[src/rtl/gfx_timing_pkg.sv]
//------------------------------------------------------------------------------
// gfx_timing_pkg
// Shared raster geometry for the graphics pipeline: default dot prescale,
// horizontal/vertical visible and total sizes, counter widths, the packed
// raster flag bundle registered by the scan timer, and a small width helper.
// No ports (package).
//------------------------------------------------------------------------------
package gfx_timing_pkg;

   localparam int GFX_CYC_PER_DOT = 4;
   localparam int GFX_H_VIS       = 240;
   localparam int GFX_H_TOT       = 308;
   localparam int GFX_V_VIS       = 160;
   localparam int GFX_V_TOT       = 228;
   localparam int GFX_HCNT_W      = 9;
   localparam int GFX_VCNT_W      = 8;

   // Raster-position flags that are registered together with the counters.
   typedef struct packed {
      logic hblank;
      logic vblank;
      logic line_start;
      logic frame_start;
   } gfx_raster_t;

   // Prescaler counter width: enough bits for 0..cyc-1, never less than 1.
   function automatic int gfx_psc_width(input int cyc);
      return (cyc <= 2) ? 1 : $clog2(cyc);
   endfunction

endpackage

[src/rtl/gfx_dot_prescaler.sv]
//------------------------------------------------------------------------------
// gfx_dot_prescaler
// Divides the system clock into dot slots of CYCLES_PER_DOT clocks.
// Ports:
//   clock    in  system clock
//   rst_b    in  asynchronous active-low reset
//   run      in  1 = count, 0 = hold the current slot position
//   restart  in  synchronous return to slot position 0 (beats run)
//   dot_en   out 1-clock strobe on the last clock of each dot slot
//------------------------------------------------------------------------------
module gfx_dot_prescaler
   import gfx_timing_pkg::*;
#(
   parameter int CYCLES_PER_DOT = GFX_CYC_PER_DOT
)(
   input  logic clock,
   input  logic rst_b,
   input  logic run,
   input  logic restart,
   output logic dot_en
);

   localparam int               PSC_W    = gfx_psc_width(CYCLES_PER_DOT);
   localparam logic [PSC_W-1:0] PSC_LAST = PSC_W'(CYCLES_PER_DOT - 1);

   logic [PSC_W-1:0] psc;

   // NOTE: sequential state is written with non-blocking assignments only, so
   // every register samples pre-edge values regardless of block ordering.
   always_ff @(posedge clock or negedge rst_b) begin
      if (!rst_b) begin
         psc <= '0;
      end else if (restart) begin
         psc <= '0;
      end else if (run) begin
         psc <= (psc == PSC_LAST) ? '0 : psc + PSC_W'(1);
      end
   end

   // Combinational from the registered slot position; gated by run so a
   // frozen raster never produces a strobe.
   assign dot_en = run && (psc == PSC_LAST);

endmodule

[src/rtl/gfx_scan_timer.sv]
//------------------------------------------------------------------------------
// gfx_scan_timer
// Master raster sequencer: dot prescaler, hcount/vcount, blank flags,
// line/frame strobes and HBlank/VBlank/VCount-match interrupt pulses.
// All flags and pulses are registered from the same next-state values as the
// counters, so they always describe the hcount/vcount visible that cycle.
//
// Build option: define GFX_VCOUNT_IRQ_EN to include the lyc compare logic;
// without it lyc is ignored and vcount_match/irq_vcount are constant 0.
//
// Ports:
//   clock         in   system clock
//   rst_b         in   asynchronous active-low reset
//   run           in   1 = advance raster, 0 = freeze everything
//   restart       in   synchronous return to (0,0) with prescaler 0
//   lyc           in   [7:0] vcount compare value
//   dot_en        out  strobe on the last clock of each dot slot
//   hcount        out  [8:0] current dot, 0..H_TOTAL-1
//   vcount        out  [7:0] current line, 0..V_TOTAL-1
//   hblank        out  hcount >= H_VISIBLE
//   vblank        out  V_VISIBLE <= vcount <= V_TOTAL-2
//   line_start    out  pulse when hcount becomes 0
//   frame_start   out  pulse when (hcount,vcount) becomes (0,0)
//   vcount_match  out  level, vcount == lyc
//   irq_hblank    out  pulse when hcount becomes H_VISIBLE
//   irq_vblank    out  pulse when vcount becomes V_VISIBLE
//   irq_vcount    out  pulse when vcount becomes lyc
//------------------------------------------------------------------------------
module gfx_scan_timer
   import gfx_timing_pkg::*;
#(
   parameter int CYCLES_PER_DOT = GFX_CYC_PER_DOT,
   parameter int H_VISIBLE      = GFX_H_VIS,
   parameter int H_TOTAL        = GFX_H_TOT,
   parameter int V_VISIBLE      = GFX_V_VIS,
   parameter int V_TOTAL        = GFX_V_TOT
)(
   input  logic                  clock,
   input  logic                  rst_b,
   input  logic                  run,
   input  logic                  restart,
   input  logic [GFX_VCNT_W-1:0] lyc,
   output logic                  dot_en,
   output logic [GFX_HCNT_W-1:0] hcount,
   output logic [GFX_VCNT_W-1:0] vcount,
   output logic                  hblank,
   output logic                  vblank,
   output logic                  line_start,
   output logic                  frame_start,
   output logic                  vcount_match,
   output logic                  irq_hblank,
   output logic                  irq_vblank,
   output logic                  irq_vcount
);

   localparam logic [GFX_HCNT_W-1:0] H_LAST      = GFX_HCNT_W'(H_TOTAL - 1);
   localparam logic [GFX_HCNT_W-1:0] H_VIS_FIRST = GFX_HCNT_W'(H_VISIBLE);
   localparam logic [GFX_HCNT_W-1:0] H_VIS_LAST  = GFX_HCNT_W'(H_VISIBLE - 1);
   localparam logic [GFX_VCNT_W-1:0] V_LAST      = GFX_VCNT_W'(V_TOTAL - 1);
   localparam logic [GFX_VCNT_W-1:0] V_VIS_FIRST = GFX_VCNT_W'(V_VISIBLE);
   localparam logic [GFX_VCNT_W-1:0] V_VIS_LAST  = GFX_VCNT_W'(V_VISIBLE - 1);
   // The final line of the frame is outside vblank.
   localparam logic [GFX_VCNT_W-1:0] V_BLK_LAST  = GFX_VCNT_W'(V_TOTAL - 2);

   //---------------------------------------------------------------------------
   // Dot prescaler
   //---------------------------------------------------------------------------
   gfx_dot_prescaler #(
      .CYCLES_PER_DOT (CYCLES_PER_DOT)
   ) u_prescaler (
      .clock   (clock),
      .rst_b   (rst_b),
      .run     (run),
      .restart (restart),
      .dot_en  (dot_en)
   );

   //---------------------------------------------------------------------------
   // Next raster position and the flags that describe it
   //---------------------------------------------------------------------------
   logic                  h_wrap;
   logic                  v_wrap;
   logic [GFX_HCNT_W-1:0] hcount_nxt;
   logic [GFX_VCNT_W-1:0] vcount_nxt;
   gfx_raster_t           raster_nxt;
   gfx_raster_t           raster;
   logic                  irq_hblank_nxt;
   logic                  irq_vblank_nxt;

   assign h_wrap = dot_en && (hcount == H_LAST);
   assign v_wrap = h_wrap && (vcount == V_LAST);

   // NOTE: every signal written here gets a default first, so no path can
   // leave it unassigned and infer a latch.
   always_comb begin
      hcount_nxt = hcount;
      vcount_nxt = vcount;
      if (restart) begin
         // Beats run and any coincident wrap; the wrap cannot add a second
         // frame_start because restart already lands on (0,0).
         hcount_nxt = '0;
         vcount_nxt = '0;
      end else if (dot_en) begin
         if (h_wrap) begin
            hcount_nxt = '0;
            vcount_nxt = v_wrap ? '0 : vcount + GFX_VCNT_W'(1);
         end else begin
            hcount_nxt = hcount + GFX_HCNT_W'(1);
         end
      end

      raster_nxt.hblank      = (hcount_nxt >= H_VIS_FIRST);
      raster_nxt.vblank      = (vcount_nxt >= V_VIS_FIRST) && (vcount_nxt <= V_BLK_LAST);
      raster_nxt.line_start  = restart || h_wrap;
      raster_nxt.frame_start = restart || v_wrap;

      // Interrupts fire only on a real advance into the boundary; restart
      // always lands on (0,0), which is neither boundary.
      irq_hblank_nxt = !restart && dot_en && (hcount == H_VIS_LAST);
      irq_vblank_nxt = !restart && h_wrap && (vcount == V_VIS_LAST);
   end

   //---------------------------------------------------------------------------
   // Counter and flag registers. With run=0 and no restart the next-state
   // equals the current state, so levels hold and all pulses drop to 0.
   //---------------------------------------------------------------------------
   always_ff @(posedge clock or negedge rst_b) begin
      if (!rst_b) begin
         hcount     <= '0;
         vcount     <= '0;
         raster     <= '0;
         irq_hblank <= 1'b0;
         irq_vblank <= 1'b0;
      end else begin
         hcount     <= hcount_nxt;
         vcount     <= vcount_nxt;
         raster     <= raster_nxt;
         irq_hblank <= irq_hblank_nxt;
         irq_vblank <= irq_vblank_nxt;
      end
   end

   assign hblank      = raster.hblank;
   assign vblank      = raster.vblank;
   assign line_start  = raster.line_start;
   assign frame_start = raster.frame_start;

   //---------------------------------------------------------------------------
   // VCount compare
   //---------------------------------------------------------------------------
`ifdef GFX_VCOUNT_IRQ_EN
   localparam logic [GFX_VCNT_W:0] V_TOT_EXT = (GFX_VCNT_W + 1)'(V_TOTAL);

   logic lyc_valid;
   logic line_change;

   // An lyc beyond the last line can never be a vcount value; the explicit
   // guard keeps that true even if the geometry is changed.
   assign lyc_valid   = ({1'b0, lyc} < V_TOT_EXT);
   // vcount only moves at a line wrap or a restart.
   assign line_change = restart || h_wrap;

   always_ff @(posedge clock or negedge rst_b) begin
      if (!rst_b) begin
         vcount_match <= 1'b0;
         irq_vcount   <= 1'b0;
      end else begin
         // The level follows lyc every clock; the pulse needs a line change.
         vcount_match <= lyc_valid && (vcount_nxt == lyc);
         irq_vcount   <= lyc_valid && line_change && (vcount_nxt == lyc);
      end
   end
`else
   logic lyc_unused;

   assign lyc_unused   = ^lyc;
   assign vcount_match = 1'b0;
   assign irq_vcount   = 1'b0;
`endif

endmodule

[config.mk]
export PLATFORM = asap7
export DESIGN_NAME = gfx_scan_timer
export DESIGN_NICKNAME = d
export VERILOG_FILES = /design/src/rtl/gfx_timing_pkg.sv /design/src/rtl/gfx_dot_prescaler.sv /design/src/rtl/gfx_scan_timer.sv
export SDC_FILE = /design/constraint.sdc
export NUM_CORES = 1
export LEC_CHECK = 0
export ABC_AREA = 1
export BUFFER_PORTS_ARGS = -buffer_cell BUFx4_ASAP7_75t_R
export CAP_MARGIN = 20
export CELL_PAD_IN_SITES_DETAIL_PLACEMENT = 1
export CELL_PAD_IN_SITES_GLOBAL_PLACEMENT = 2
export CORE_MARGIN = 1
export CORE_UTILIZATION = 36
export CORNER = WC
export CTS_CLUSTER_SIZE = 16
export DETAILED_ROUTE_END_ITERATION = 6
export GPL_TIMING_DRIVEN = 0
export PLACE_DENSITY_LB_ADDON = 0.1
export SYNTH_ARGS = -nofsm -noshare
export SYNTH_HDL_FRONTEND = slang
export SYNTH_SLANG_ARGS = --single-unit
[constraint.sdc]
# times in ps, capacitances in fF
create_clock -name clock -period 460 [get_ports clock]
set_clock_uncertainty 10 [all_clocks]
set_input_delay 92 -clock clock [delete_from_list [all_inputs] [get_ports clock]]
set_output_delay 92 -clock clock [all_outputs]
set_load 5 [all_outputs]
==> impl_metrics.yaml <==
pwr:
  power.static_leakage_nw: 415.7
  int_power_uw: 38.64
  power.share.sequential_pct: 47.7
  clock_power_share_pct: 36.6
  share_comb_of_total_power_pct: 15.7
  power.switching_fraction_pct: 36.44
  power.ir.vdd_worst_mv: 0.7913
  power_density_nw_per_um2: 1901
  p_switching_uw: 22.39
place:
  place.detailed.hpwl_um: 374.2
  numPortBuffers: 26
  dpl_cell_area_um2: 30.66
  gpl.final_weighted_congestion: 0.5359
critical_path:
  crit_path_dat_ps: 481
  timing.critical_path.cells: "NAND2x2, NOR2x1, NAND2x1, OAI21x1, NAND2x2, OAI21x1, NOR2x2, NAND2x2, AOI21x1"
  critPathBufInv: 0
  worst_ep_required_time_ps: 501
  cpMostUsedCell: "NAND2x2"
  worst-path-max-fanout: 4
  cp_top_family: "simple AND/OR/NAND/NOR gates"
  critical-path-slowest-cell: "DFFASRHQNx1"
  start_kind: "flop"
  worstSetupPathType: "reg -> reg"
  timing.critical_path.slowest_cell_delay_ps: 137
  worstSetupEndpointType: "flop"
sta:
  final_hold_viol_count: 0
  post-route-min-period_ps: 440.8
  max_slew_margin_pct: 69.38
  achievable-frequency_ghz: 2.269
  final-setup-viol-count: 0
  fin_worst_hold_slack_ps: 7.453
  final-max-slew-violation-count: 0
  fraction_of_the_cycle_the_final_worst_path_needs_pct: 95.83
  worst_slew_pin_slew_ps: 97.98
finish:
  area.growth.synth_to_final_pct: 28.45
  nNetsFinal: 269
  leading_cell_types_in_the_layout_fill_and_taps_excluded: "30 x INVx1, 26 x BUFx4, 25 x DFFASRHQNx1, 25 x TIEHIx1, 20 x BUFx2"
  layout_commonest_cell: "INVx1"
  layout.filler_cells: 477
  finish.instance_area_um2: 32.32
  drive_gt1_share_pct: 35.94
  diodes: 0
global_routing:
  globalRoute.totalOverflow: 0
  grt.total_usage_pct: 5.640
  number_of_global_route_vias_before_repair: 1660
  grt_first_pass_wirelength_um: 789
  grt_start_max_net_pins: 26
synth:
  yosys_warnings: 1
  syn_inst: 186
  synth_area_um2: 25.17
  post_synth.cell_area_avg_um2: 0.1353
  synth_seq_cells: 25
  number_of_distinct_library_cells_after_synthesis: 31
  seq_area_frac_synth_pct: 37.66
die:
  die_y_extent_um: 10.36
  horizontal_die_dimension_um: 10.36
  die_area_um2: 107.3
  core_area_um2: 67.36
  placement_rows: 30
  effective_utilization_at_floorplan_pct: 37.36
  top_level_ports: 38
route:
  drt-total-wl_um: 471
  ant_nets: 0
  via_count: 1662
  viasPerCell: 5.259
  drt_first_iter_violations: 52
  drt_first_pass_iters: 2
  wire_per_inst_um: 1.491
  drt_drc_violations_left: 0
clock_network:
  cts_buffers: 3
  worst_skew_pair.late_latency_ps: 75
  clk_pin_slew_worst_paths_ps: 68
  ctsRootBufferMaster: "BUFx2"
  clock_tree.htree_level_count: 1
  cts_tree: "done"
  ctsLongestPathBuffers: 2
  cts.sinks: 25
run_status:
  outcome: "finished clean"
min_path:
  worst_hold_path_type: "in -> async"
flow_run:
  max_capacitance_violation_total: 0
==> synthesized netlist by cell type <==
cell / n / area, µm²
TIEHIx1: 1 / 0.04374
INVx3: 2 / 0.1458
AOI21x1: 8 / 0.9331
INVx2: 2 / 0.1166
NAND3x2: 1 / 0.2916
BUFx3: 3 / 0.2624
DFFASRHQNx1: 25 / 9.477
AND2x4: 1 / 0.1458
INVx1: 30 / 1.312
AO21x1: 5 / 0.4374
NAND3x1: 7 / 1.123
NOR3x2: 1 / 0.2916
BUFx2: 4 / 0.2916
AND3x1: 6 / 0.5249
OA211x2: 2 / 0.2333
NOR2x2: 9 / 1.312
INVx4: 1 / 0.08748
BUFx6f: 2 / 0.2916
OAI21x1: 14 / 1.633
BUFx12f: 1 / 0.2624
AND3x2: 1 / 0.1021
NAND2x2: 6 / 0.8748
TIELOx1: 1 / 0.04374
AND5x1: 2 / 0.2333
AND4x1: 1 / 0.1021
AND2x2: 5 / 0.4374
OA21x2: 3 / 0.3062
NOR2x1: 21 / 1.837
INVx6: 1 / 0.1166
NAND2x1: 18 / 1.575
NOR3x1: 2 / 0.3208
==> through the flow <==
step	instances	util (%)	total power [mW]	worst slack, ps	setup TNS [ps]
after global routing	316	47.99	0.06460	-0.06717	-0.06717
after CTS	310	47.06	0.06240	4.022	0
final	316	47.99	0.06145	19.20	0
after global placement	297	45.52	0.03929	-12.34	-14.16
after floorplan	211	-	0.03666	7.481	0
after detailed placement	297	45.52	0.03933	-12.15	-15.65
==> sequential cells by signal, indices dropped and copies added (netlist names) <==
signal	flops
irq_hblank	1
hcount	9
vblank	1
hblank	1
line_start	1
u_prescaler.psc	2
vcount	8
frame_start	1
irq_vblank	1
==> area by class of cell <==
class                           instances  area (µm²)  area share (%)
Clock buffer                            4      0.2916          0.9021
Tie cell                               27       1.181           3.654
Buffer                                 10       1.108           3.428
Multi-Input combinational cell        113       12.83           39.69
Timing Repair Buffer                   41       3.907           12.09
Inverter                               36       1.779           5.503
Sequential cell                        25       9.477           29.32
Tap cell                               60       1.750           5.413
==> repair_timing <==
action                                  4_1_cts  5_1_grt
endpoints found under the setup margin        4        3
hold buffers                                  0        0
resized for setup                             0        2
pin swaps                                     2        4
gates cloned                                  0        0
setup buffers                                 9        6
==> path summary, 6_finish.rpt <==
path / from / endpoint / slack [ps] / depth (start not counted)
worst min register to register: vcount[4]$_DFF_PN0_ / vcount[4]$_DFF_PN0_ / 97 / 1
max in group asynchronous: rst_b / hcount[7]$_DFF_PN0_ / 399 / 1
worst max-delay path: hcount[7]$_DFF_PN0_ / vblank$_DFF_PN0_ / 19 / 9
min in group clock: restart / vcount[3]$_DFF_PN0_ / 13 / 2
worst min-delay path: rst_b / vblank$_DFF_PN0_ / 7 / 1
worst max register to register: hcount[7]$_DFF_PN0_ / vblank$_DFF_PN0_ / 19 / 9
==> kinds of logic (layout without fill, tap and decap cells) <==
group                  Yosys count  count (layout)  share of synthesized area, %
AO/OA/AOI/OAI                   32              32                         14.08
AND/OR/NAND/NOR                 81              81                         36.44
flip-flops                      25              25                         37.66
other                            2              27                        0.3476
buffers and inverters           46              91                         11.47
==> power groups by stage <==
stage / clock [mW] / sequential (mW) / combinational, mW
after floorplan: 0 / 0.0304 / 0.00625
after global placement: 0 / 0.0305 / 0.00883
after detailed placement: 0 / 0.0305 / 0.00886
after CTS: 0.0236 / 0.0293 / 0.00947
after global routing: 0.0250 / 0.0294 / 0.0103
final: 0.0225 / 0.0293 / 0.00966
==> layer usage <==
| layer | wire (µm) | global-route usage (%) | vias to the layer above | part of all wire (%) |
|---|---|---|---|---|
| M7 | 0 | 0 | - | 0 |
| M6 | 0 | 0 | 0 | 0 |
| M5 | 14 | 1.547 | 0 | 3.0 |
| M4 | 25 | 1.562 | 17 | 5.3 |
| M3 | 224 | 11.02 | 56 | 48 |
| M2 | 208 | 13.32 | 909 | 44 |
| M1 | - | - | 680 | - |
Note: power is estimated with default switching activity, not from simulation.
